File: src/rtl/sr_flag_arbiter.sv
`default_nettype none
// ============================================================================
// Module      : sr_flag_arbiter
// Description : Round-robin arbiter serialising set/clear requests onto a
//               shared flag register. Each grant applies one S or R operation
//               and returns the flag's prior value (test-and-set). A requester
//               may lock the arbiter for exclusive multi-operation access.
// Revision    : 1.0 - initial release
// ============================================================================
module sr_flag_arbiter #(
   parameter int NREQ  = 4,
   parameter int NFLAG = 6,
   parameter int IDX_W = 3
) (
   input  logic                  clk,
   input  logic                  rst,
   input  logic [NREQ-1:0]       req,
   input  logic [NREQ-1:0]       op,
   input  logic [NREQ*IDX_W-1:0] idx,
   input  logic [NREQ-1:0]       lock,
   output logic [NREQ-1:0]       gnt,
   output logic                  rdata,
   output logic                  err,
   output logic [NFLAG-1:0]      flags,
   output logic                  locked
);

   localparam int               PTR_W   = (NREQ > 1) ? $clog2(NREQ) : 1;
   localparam logic [PTR_W:0]   NREQ_C  = (PTR_W+1)'(NREQ);
   localparam logic [IDX_W:0]   NFLAG_C = (IDX_W+1)'(NFLAG);
   localparam logic [PTR_W-1:0] LAST_C  = PTR_W'(NREQ-1);

   typedef enum logic [0:0] {
      ST_ARB = 1'b0,
      ST_ACK = 1'b1
   } state_t;

   state_t            state_q, state_d;
   logic [PTR_W-1:0]  ptr_q, ptr_d;
   logic [PTR_W-1:0]  owner_q, owner_d;
   logic              locked_q, locked_d;
   logic [NFLAG-1:0]  flags_q, flags_d;
   logic [NREQ-1:0]   gnt_q, gnt_d;
   logic              rdata_q, rdata_d;
   logic              err_q, err_d;

   logic [NREQ-1:0]   elig;
   logic              found;
   logic [PTR_W-1:0]  win;
   logic [PTR_W:0]    cand;
   logic [IDX_W-1:0]  win_idx;
   logic              win_op;
   logic              win_lock;
   logic              idx_ok;

   // Winner search: first eligible requester at or after ptr, wrapping; the
   // eligible set collapses to the owner while a lock is held.
   always_comb begin
      elig  = locked_q ? (req & (NREQ'(1) << owner_q)) : req;
      found = 1'b0;
      win   = '0;
      cand  = '0;
      for (int i = 0; i < NREQ; i++) begin
         cand = {1'b0, ptr_q} + (PTR_W+1)'(i);
         if (cand >= NREQ_C) begin
            cand = cand - NREQ_C;
         end
         if (!found && elig[cand[PTR_W-1:0]]) begin
            found = 1'b1;
            win   = cand[PTR_W-1:0];
         end
      end
      win_idx  = '0;
      win_op   = 1'b0;
      win_lock = 1'b0;
      for (int k = 0; k < NREQ; k++) begin
         if (win == PTR_W'(k)) begin
            win_idx  = idx[k*IDX_W +: IDX_W];
            win_op   = op[k];
            win_lock = lock[k];
         end
      end
      idx_ok = ({1'b0, win_idx} < NFLAG_C);
   end

   // Next-state: grant in ARB, then one mandatory ACK cycle so a held req is
   // never granted twice back to back.
   always_comb begin
      state_d  = state_q;
      ptr_d    = ptr_q;
      owner_d  = owner_q;
      locked_d = locked_q;
      flags_d  = flags_q;
      gnt_d    = '0;
      rdata_d  = 1'b0;
      err_d    = 1'b0;
      case (state_q)
         ST_ARB: begin
            if (found) begin
               gnt_d = NREQ'(1) << win;
               if (idx_ok) begin
                  rdata_d          = flags_q[win_idx];
                  flags_d[win_idx] = win_op;
               end else begin
                  err_d = 1'b1;
               end
               ptr_d = (win == LAST_C) ? '0 : win + 1'b1;
               // While locked the winner is always the owner, so a grant
               // without lock releases; a grant with lock (re)claims.
               locked_d = win_lock;
               if (win_lock) begin
                  owner_d = win;
               end
               state_d = ST_ACK;
            end
         end
         ST_ACK: begin
            state_d = ST_ARB;
         end
         default: begin
            state_d = ST_ARB;
         end
      endcase
   end

   // State and output registers with synchronous reset.
   always_ff @(posedge clk) begin
      if (rst) begin
         state_q  <= ST_ARB;
         ptr_q    <= '0;
         owner_q  <= '0;
         locked_q <= 1'b0;
         flags_q  <= '0;
         gnt_q    <= '0;
         rdata_q  <= 1'b0;
         err_q    <= 1'b0;
      end else begin
         state_q  <= state_d;
         ptr_q    <= ptr_d;
         owner_q  <= owner_d;
         locked_q <= locked_d;
         flags_q  <= flags_d;
         gnt_q    <= gnt_d;
         rdata_q  <= rdata_d;
         err_q    <= err_d;
      end
   end

   assign gnt    = gnt_q;
   assign rdata  = rdata_q;
   assign err    = err_q;
   assign flags  = flags_q;
   assign locked = locked_q;

endmodule
`default_nettype wire

File: config.mk
export PLATFORM = ihp-sg13g2
export DESIGN_NAME = sr_flag_arbiter
export DESIGN_NICKNAME = d
export VERILOG_FILES = /design/src/rtl/sr_flag_arbiter.sv
export SDC_FILE = /design/constraint.sdc
export NUM_CORES = 1
export LEC_CHECK = 0
export BUFFER_PORTS_ARGS = -buffer_cell sg13g2_buf_2
export CAP_MARGIN = 5
export CORE_UTILIZATION = 50
export CTS_BUF_LIST = sg13g2_buf_4 sg13g2_buf_8
export DETAILED_ROUTE_END_ITERATION = 7
export PLACE_DENSITY_LB_ADDON = 0.08
export REMOVE_ABC_BUFFERS = 1
export SYNTH_ARGS = -nofsm -noshare
export SYNTH_HDL_FRONTEND = slang
export SYNTH_SLANG_ARGS = --single-unit
File: constraint.sdc
create_clock -name clk -period 3 [get_ports clk]
set_input_delay 0.45 -clock clk [delete_from_list [all_inputs] [get_ports clk]]
set_output_delay 0.45 -clock clk [all_outputs]
set_load 0.005 [all_outputs]
==> results of run 1 <==
[cell families (layout without fill, tap and decap cells)]
logic type,Yosys count,in the layout
simple gates,72,72
compound gates,38,38
buf+inv,20,65
flops,18,18
mux,10,10
other cells,1,18
xor+xnor,1,1
[stage by stage]
stage | hold WS [ps] | cells
after CTS | 368 | 222
after detailed placement | 356 | 215
after floorplan | 315 | 170
final | 355 | 222
after global routing | 401 | 222
after global placement | 357 | 215
[power groups by stage]
stage | Sequential [W] | Clock, W | Combinational [W]
floorplan | 0.000406 | 0 | 0.000260
global placement | 0.000410 | 0 | 0.000352
detailed placement | 0.000411 | 0 | 0.000361
CTS | 0.000408 | 0.000121 | 0.000362
global route | 0.000412 | 0.000134 | 0.000405
finish | 0.000407 | 0.000117 | 0.000364
[state kept, by name (all words and copies together), names as in the netlist]
signal / flops
flags: 6
gnt: 4
owner_q: 2
ptr_q: 2
err: 1
locked: 1
rdata: 1
state_q: 1
[final cells by class]
cell class	count	area, um2	area share
multi-input cells	121	1370	0.467
flip-flops and latches	18	882	0.301
repair buffers	45	396	0.135
tie cells	18	131	0.0446
clock buffers	5	72.6	0.0248
inverters	13	70.8	0.0242
clock inverters	2	10.9	0.00372
[synth_stat cells]
cell / count / area share
sg13g2_a21o_1: 4 / 0.021
sg13g2_a21o_2: 1 / 0.0060
sg13g2_a21oi_1: 9 / 0.034
sg13g2_a21oi_2: 2 / 0.012
sg13g2_a221oi_1: 6 / 0.036
sg13g2_a22oi_1: 1 / 0.0045
sg13g2_and2_1: 4 / 0.015
sg13g2_and3_1: 1 / 0.0052
sg13g2_and3_2: 1 / 0.0052
sg13g2_and4_1: 6 / 0.036
sg13g2_buf_1: 2 / 0.0060
sg13g2_buf_2: 2 / 0.0075
sg13g2_buf_4: 1 / 0.0060
sg13g2_buf_8: 2 / 0.019
sg13g2_dfrbpq_1: 18 / 0.36
sg13g2_inv_1: 13 / 0.029
sg13g2_mux2_1: 7 / 0.052
sg13g2_mux4_1: 3 / 0.047
sg13g2_nand2_1: 9 / 0.027
sg13g2_nand2b_1: 2 / 0.0075
sg13g2_nand3_1: 11 / 0.041
sg13g2_nand3b_1: 6 / 0.031
sg13g2_nand4_1: 1 / 0.0045
sg13g2_nor2_1: 9 / 0.027
sg13g2_nor2_2: 2 / 0.0090
sg13g2_nor2b_1: 9 / 0.034
sg13g2_nor3_1: 6 / 0.022
sg13g2_nor4_1: 3 / 0.013
sg13g2_o21ai_1: 15 / 0.056
sg13g2_or3_1: 2 / 0.010
sg13g2_tiehi: 1 / 0.0030
sg13g2_xnor2_1: 1 / 0.0060
[worst paths after layout]
path,end,startpoint,cells past startpoint,slack (ps)
hold reg to reg,ptr_q[0],ptr_q[0],2,350
hold / removal,ptr_q[0],ptr_q[0],2,350
setup reg to reg,rdata,locked,10,990
setup / recovery,rdata,locked,10,990
[cell usage in the layout, fill, tap and decap left out, types with 2 or more instances in the layout]
cell	count
sg13g2_nor2_1	9
sg13g2_a221oi_1	6
sg13g2_o21ai_1	15
sg13g2_a21o_1	4
sg13g2_nor2b_1	9
sg13g2_inv_1	15
sg13g2_a21oi_2	2
sg13g2_nor2_2	2
sg13g2_buf_4	5
sg13g2_nand2b_1	2
sg13g2_buf_1	7
sg13g2_buf_2	38
sg13g2_nand2_1	9
sg13g2_nand3b_1	6
sg13g2_tiehi	18
sg13g2_nor3_1	6
sg13g2_and4_1	6
sg13g2_mux2_1	7
sg13g2_dfrbpq_1	18
sg13g2_and2_1	4
sg13g2_a21oi_1	9
sg13g2_nand3_1	11
sg13g2_or3_1	2
sg13g2_nor4_1	3
sg13g2_mux4_1	3
[worst max-delay path: cells and delay by family, from the launching register on]
| family | cells | cell delay, ps |
|---|---|---|
| buf+inv | 2 | 340 |
| compound gates | 2 | 370 |
| flops | 1 | 240 |
| simple gates | 5 | 710 |
| mux | 1 | 230 |
[metal layers]
metal   vias to the layer above  track usage  routed length, um
Metal2                      572        0.181               2500
Metal4                        0     0.000903                369
Metal3                       67        0.115               2360
Metal1                      702            -                  -
Metal5                        -            0                  0
==> results.txt, run 1 <==
- Global-route wire length before repair: 8620 um
- Dividing the detail-routed via count by the number of cells gives 6.04.
* Synth Cell Area: 2420 um2
* Worst VDD drop: 0.00498 V
- Initial DRC Count: 135
* Tapcells: 0
- Placed wire-length estimate: 4310 um
* CP peak stage delay: 250 ps
- Largest fanout on the critical path: 8
- The flow ran to the end, and the final reports show no timing, DRC or antenna violations.
- The number of antenna violations at the first check in global routing was 0.
* RD Place Congestion: 0.550
- The H-tree was split into 2 levels.
- Avg WL per Cell: 23.6 um
- First-pass iteration count of the detailed router: 4
* Sort of element at the start of the critical path: flip-flop
* Fin Setup TNS: 0 ps
- Based on the critical path, the design can be clocked at up to 0.497 GHz.
* Number of buffers on the longest clock path: 2
- Clock transition time at the flip-flop clock pins of the worst setup and hold paths: 40 ps
- Filler Cells Inserted: 263
* TritonCTS clock tree: done
- Cell seen most often among critical-path stages: sg13g2_buf_1
- The hold violation total from the final report is 0.
* Maxcap violations: 0
- The via count of the first global-routing pass was 1396.
* Combinational power share: 0.410
- Of the total synthesized cell area, the portion taken by AND, OR, NAND and NOR gates is 0.289.
* HP Class: flip-flop to flip-flop
- Synthesis inferred 18 register bits.
- Largest net degree at the start of global routing: 9
- Buffers added to address setup during post-CTS repair amount to 0.
- Prior to clock tree synthesis, the placed netlist has a worst setup slack of 889 ps.
- Once detail routing completed, the nets flagged for antenna violations numbered 0.
- Design Power: 0.000889 W
- Final number of setup-violating endpoints: 0
- Count of standard-cell rows: 18
* DRC violation count after routing: 0
- Post-layout nets: 248
* Total core area: 4700 um2
- By area, the combinational part of the netlist is dominated by simple AND/OR/NAND/NOR gates.
- In the finished design, the share of the clock period the worst path needs comes to 0.670.
- The placed instances occupy a cell area of 2840 um2.
- The worst setup path is captured at a flip-flop.
* GR Overflow Total: 0
- Number of distinct standard cells referenced by the synthesized netlist: 32
* Share of layout cells above drive strength 1: 0.221
- Largest clock skew in the final design: 4.56 ps
* Total routed wirelength: 5230 um
* Area growth, synth to finish: 21.0%
- Cell-by-cell trace of the critical path: buf_1 -> nor2_1 -> a221oi_1 -> a22oi_1 -> buf_1 -> nand3b_1 -> and4_1 -> nor4_1 -> mux4_1 -> nor2_2
- The analysis attributes to cell leakage a power of 123 nW.
- For this design the ratio of total power to cell area is 303 nW/um2.
- Effective utilization at floorplan: 0.515
- The area fraction in compound gates after synthesis is 0.169.
* Top Ports: 39
- The share of total power dissipated in the clock network is 0.132.
- Aggregate global-route resource usage: 0.0719
* Pins over their fanout limit: 0
* Hold_buf cts: 0
- At the pin with the least slew margin, the transition time is 389 ps.
- Net Sw Power: 0.000274 W
- Post-route worst setup slack: 989 ps
* Overall via count from detail_route: 1341
- Post-CTS repair changed the size of 0 cells.
- Portion of the post-synthesis area used by sequential elements: 0.364
* Critical path arrival: 2080 ps
- Share of total power in sequential cells: 0.458
- The critical path is of the flip-flop to flip-flop type.
- Floorplan die area: 10900 um2
* Chip height: 105 um
- Headroom to the max-slew limit came out at 0.845.
- Total clock sinks: 18
- After routing the design area is 2930 um2.
- CP max stage cell: sg13g2_nand3b_1
- Synthesized netlist cell count: 160
- Post-synthesis mux area share: 0.0997
* Number of CTS-inserted buffers: 5
- Port bufs: 38
- Synthesized area per cell: 15.1 um2
- At the worst endpoint, the required time is 3070 ps.
- Of the total synthesized cell area, the portion taken by XOR and XNOR cells is 0.00600.
- 0 antenna diodes ended up in the layout.
* Clock Root Buffer: sg13g2_buf_4
- Cell-internal power: 0.000614 W
- Switching part of the total: 0.308
- The number of pins with negative max-slew slack in the final report was 0.
- For this run, the number of Yosys warnings is 1.
* Die W: 105 um
- Clock period minus final worst setup slack: 2010 ps
* RSZ-0062 raised after global routing: false
* Insertion delay to the later sink of the worst-skew pair: 190 ps
- Finished Core Util: 0.623
(Power assumes the default switching activity.)
==> run 2, diff against run 1 <==
Clock period 3 ns to 1.8 ns, I/O delays scaled along.
==> run 2 against run 1 <==
Net effect: combinational power rose by 88%; cell count rose by 6.8%; count of clock-buffer cells in the layout did not move.
==> results.txt, run 2 (synthesized netlist as in run 1, its figures left out) <==
- The H-tree was split into 2 levels.
- The final layout contains routed wiring with a total length of 5330 um.
- Worst VDD drop: 0.00267 V
* Result of the run: complete, no violations
- Tapcells: 0
- Once layout is done, the placed cells without fillers occupy 3090 um2.
- Hold_buf cts: 0
- Worst slew slack as a fraction of its limit: 0.865
* Chip height: 105 um
* Effective utilization at floorplan: 0.515
- Entering global routing, the biggest net connects 9 pins.
- Final number of setup-violating endpoints: 0
- Vias in the first global route: 1339
* Total core area: 4700 um2
- Port bufs: 38
- Area growth, synth to finish: 27.7%
- Leading cell types in the layout, fill and taps excluded: sg13g2_buf_2, sg13g2_dfrbpq_1, sg13g2_tiehi, sg13g2_buf_1
* HP Class: primary input to flip-flop
* Pins over their fanout limit: 0
* DRC violation count after routing: 0
- Dividing the detail-routed wire length by the instance count gives 22.5 um.
- Using the TritonRoute via totals, the vias-per-cell ratio works out to 5.90.
- Floorplan die area: 10900 um2
- The floorplan has 18 rows.
- CP max stage cell: sg13g2_dfrbpq_1
- The clock passes through at most 2 buffers.
* Overall via count from detail_route: 1399
* Die W: 105 um
* Insertion delay to the later sink of the worst-skew pair: 190 ps
* Top Ports: 39
* Pin slew with the least headroom to its limit: 340 ps
- STA classifies the critical path endpoint as a flip-flop.
* Clock transition time at the flip-flop clock pins of the worst setup and hold paths: 40 ps
- The repair_antennas step left the layout with diodes totalling 0.
- Largest clock skew in the final design: 3.06 ps
- The clock period could shrink to 1700 ps.
- In this run the power density over the cells is 504 nW/um2.
- TritonCTS clock tree: done
- The register with the most flip-flops in the layout has 6 of them.
- FMAX: 0.587 GHz
- Placed instance count: 222
- Largest fanout on the critical path: 6
- Antenna violations before repair: 0
- Once detail routing completed, the nets flagged for antenna violations numbered 0.
- The finished layout holds 237 standard cells, fillers aside.
* GR Overflow Total: 0
- Once layout is complete, the utilization of the core stands at 0.657.
- Critical path arrival: 1770 ps
- The hold violation total from the final report was 0.
- The root buffer cell chosen for the clock tree is sg13g2_buf_4.
- Post-layout nets: 263
- Detailed placement ended at an HPWL of 4180 um.
- The tool flagged a number of max-cap violations equal to 0.
- Of the cells placed in the final design, the portion with a size suffix greater than 1 is 0.249.
- Start-to-end type of the worst setup path: flip-flop to flip-flop
- Share of the clock period used by the worst path: 0.947
- For this design the static power due to leakage is 115 nW.
- Clock tree synthesis inserted a total of 5 buffers.
- CP peak stage delay: 230 ps
- For the worst setup path, the data required time is 1870 ps.
- Instance area at placement: 2900 um2
- Aggregate global-route resource usage: 0.0688
* First-pass iteration count of the detailed router: 4
* Global-route wire length before repair: 8180 um
- Final hold analysis gives a worst-case slack of 254 ps.
- The number of pins with negative max-slew slack in the final report came to 0.
- Total clock sinks: 18
- The critical path goes through nor2b_1 -> a221oi_1 -> a22oi_1 -> buf_2 -> buf_1 -> nand3b_1 -> nand3_1 -> and2_2 -> nor4_2 -> mux2_1.
- Routability-driven placement finished with a final weighted congestion of 0.567.
* Most common cell after layout, fill and taps aside: sg13g2_buf_2
- For this block, the initial DRC count from the detailed router was 155.
- Sort of element at the start of the critical path: flip-flop
run 2: metrics by stage:
step | setup WS [ps] | TNS [ps] | total power [W]
floorplan | 18.3 | 0 | 0.00111
global placement | 62.8 | 0 | 0.00129
detailed placement | 15.6 | 0 | 0.00130
CTS | 1.25 | 0 | 0.00150
global route | -5.51 | -5.51 | 0.00166
finish | 95.2 | 0 | 0.00156
run 2: final cells by class:
class / count / area, um2
multi-input combinational: 121 / 1400
clock inverter: 2 / 10.9
sequential: 18 / 882
clock buffer: 5 / 72.6
fill: 249 / 1610
tie: 18 / 131
inverter: 13 / 70.8
timing repair buffer: 60 / 526
run 2: power breakdown:
part	switching (W)	internal [W]
clock network	0.0000922	0.000105
logic	0.000349	0.000335
registers	0.0000396	0.000638
run 2: per-layer routing:
layer	GRT usage	vias up	wire length [um]
Metal4	0.000451	0	352
Metal2	0.177	612	2580
Metal3	0.107	57	2400
Metal5	0	-	0
Metal1	-	730	-
run 2: worst paths after layout:
kind,endpoint,startpoint,slack (ps),cells after the start
max,flags[2],owner_q[1],100,10
min,owner_q[0],rst,250,2
max reg2reg,flags[2],owner_q[1],100,10
min reg2reg,ptr_q[0],ptr_q[0],350,2
run 2: worst max-delay path, delay by kind of cell, from the launching register on:
family	cells	cell delay (ps)
mux	1	190
compound gates	2	250
simple gates	5	680
flops	1	230
buf+inv	2	250
run 2: repair_timing:
item | CTS | global route
setup buffers | 0 | 8
endpoints found under the setup margin | 0 | 9
gates resized for setup | 0 | 8
==> run 3, diff against run 2 <==
Settings changed: RECOVER_POWER set to 100.
==> run 3 against run 2 <==
Net effect: utilization is 0.58 points lower; highest routed layer unchanged; final area down 0.88%; critical path type unchanged; largest power group is now sequential cells; setup slack better by 6.8 ps; combinational power is 1% lower.
==> results.txt, run 3 (synthesized netlist as in run 1, its figures left out) <==
- Headroom to the max-slew limit came out at 0.864.
* Final count of pins violating max slew: 0
- Worst setup EP type: flip-flop
- The first global-routing pass estimated 8180 um of wire.
- The tree built by TritonCTS fans out to 18 sinks.
- The worst hold path was traced through 2 stages.
* Port bufs: 38
- Minimum setup slack among reg-to-reg paths: 100 ps
- Number of buffers and inverters on the critical path: 2
* Most common cell after layout, fill and taps aside: sg13g2_buf_1
- The largest single stage delay on the critical path is 220 ps.
* Combinational power share: 0.435
- Pins over their fanout limit: 0
- In this run the clock root is driven by a sg13g2_buf_4.
- After the last flow step, the layout net total stands at 263.
* First-pass iteration count of the detailed router: 4
* Number of flip-flops under the largest register name: 6
- The slowest stage of the critical path belongs to the cell sg13g2_dfrbpq_1.
* HP Class: primary input to flip-flop
- Reg-to-reg endpoint: flags[2]
- STA puts the critical path data arrival time at 1770 ps.
- After layout, the minimum clock period comes to 1700 ps.
- Largest clock skew in the final design: 3.14 ps
* Placed instance count: 222
* CP Launch Point: owner_q[1]
* RD Place Congestion: 0.567
* Chip height: 105 um
- For this run, the total global-route usage over all layers was measured as 0.0688.
* Effective utilization at floorplan: 0.515
* Pin slew with the least headroom to its limit: 342 ps
* Vias in the first global route: 1339
- Of the total power, the share spent switching nets is 0.309.
- The HPWL after detailed placement is 4180 um.
* Number of inserted diodes: 0
- Largest net degree at the start of global routing: 9
- Die W: 105 um
- Worst Reg-to-Reg Cells: 10
* Finished Layout Cells: 237
- Compared with the post-synthesis result, the final layout area differs by 26.6%.
- Instance area at placement: 2900 um2
* Share of layout cells above drive strength 1: 0.190
* Launch instance of the worst min-delay path: rst
* DRC violation count after routing: 0
* Number of CTS-inserted buffers: 5
- During tapcell insertion the tool placed 0 well taps.
* Design Power: 0.00155 W
- The floorplan step defined a die boundary enclosing 10900 um2.
- The final route contains 1414 vias.
* Start-to-end type of the worst setup path: flip-flop to flip-flop
* Start of the worst register-to-register path: owner_q[1]
- The analysis attributes to net switching a power of 0.000478 W.
- Areal power density over the cells: 505 nW/um2
* Clock transition time at the flip-flop clock pins of the worst setup and hold paths: 40 ps
- Hold_buf cts: 0
* Total core area: 4700 um2
- Setup violations remaining at the end of the flow were counted as 0.
- ANT nets after route: 0
- Top Ports: 39
* Share of total power in sequential cells: 0.437
* Worst EP required: 1870 ps
- VDD sags by at most 0.00268 V.
- In the finished design, the share of the clock period the worst path needs comes to 0.943.
- The path with the worst hold slack has its endpoint at owner_q[1].
- Leakage: 115 nW
- Largest fanout on the critical path: 6
* Count of standard-cell rows: 18
- Final Cell Area: 3060 um2
* Routed vias/inst: 5.97
- Of the total power, the clock network draws 0.128.
- After global routing the overflow that remains totals 0.
* Antenna violations before repair: 0
- Walking the worst path, the cells encountered are nor2b_1 -> a221oi_1 -> a22oi_1 -> buf_2 -> buf_1 -> nand3b_1 -> nand3_1 -> and2_2 -> nor4_2 -> mux2_1.
- Cell-internal power: 0.00107 W
* Insertion delay to the later sink of the worst-skew pair: 190 ps
* Initial DRC Count: 133
- STA classifies the critical path startpoint as a flip-flop.
* Hold violation count in the final report: 0
- Total routed wirelength: 5300 um
- TritonCTS built the clock tree.
- In this design, the largest share of critical-path delay is due to simple AND/OR/NAND/NOR gates.
- Avg WL per Cell: 22.4 um
- Static timing analysis puts the maximum clock frequency at 0.589 GHz.
- Maxcap violations: 0
- Leading cell types in the layout, fill and taps excluded: sg13g2_buf_1, sg13g2_buf_2, sg13g2_dfrbpq_1, sg13g2_tiehi
* Result of the run: complete, no violations
- Number of buffers on the longest clock path: 2
* CTS H-tree depth: 2
run 3: cell types whose count changed in the layout (fill, tap and decap cells not counted):
| cell | previous run | this run |
|---|---|---|
| sg13g2_buf_1 | 18 | 31 |
| sg13g2_buf_2 | 41 | 28 |
| sg13g2_nor2_1 | 9 | 10 |
| sg13g2_nor2_2 | 2 | 1 |
run 3: cell type report:
class	instances	area, um2
repair buffers	60	503
clock buffers	5	72.6
clock inverters	2	10.9
fillers	255	1640
inverters	13	70.8
tie cells	18	131
multi-input cells	121	1400
flip-flops and latches	18	882
run 3: what timing repair did:
action,4_1_cts,5_1_grt
endpoints found under the setup margin,0,9
setup buffers,0,8
gates resized for setup,0,8
run 3: how the worst max path moves through the flow:
stage,end,cells past startpoint
after floorplan,flags[2],8
after global placement,flags[2],10
after detailed placement,flags[2],10
after CTS,flags[2],10
after global routing,flags[0],9
final,flags[2],10
run 3: power by group through the flow:
| stage | clock network (W) | registers, W | logic (W) |
|---|---|---|---|
| 6_report | 0.000198 | 0.000676 | 0.000674 |
| 5_1_grt | 0.000231 | 0.000683 | 0.000732 |
| 4_1_cts | 0.000210 | 0.000676 | 0.000618 |
| 3_5_place_dp | 0 | 0.000683 | 0.000615 |
| 3_3_place_gp | 0 | 0.000680 | 0.000608 |
| 2_1_floorplan | 0 | 0.000677 | 0.000434 |
run 3: metrics by stage:
step | setup TNS, ps | setup slack, ps | utilization | hold WS [ps]
2_1_floorplan | 0 | 18.3 | - | 315
3_3_place_gp | 0 | 62.8 | 0.616 | 337
3_5_place_dp | 0 | 15.6 | 0.616 | 342
4_1_cts | 0 | 1.25 | 0.633 | 249
5_1_grt | -5.51 | -5.51 | 0.652 | 251
6_report | 0 | 102 | 0.652 | 255
run 3: per-layer routing:
metal	vias up	GRT usage	routed length, um
Metal1	730	-	-
Metal2	616	0.177	2570
Metal3	68	0.107	2390
Metal4	0	0.000451	339
Metal5	-	0	0
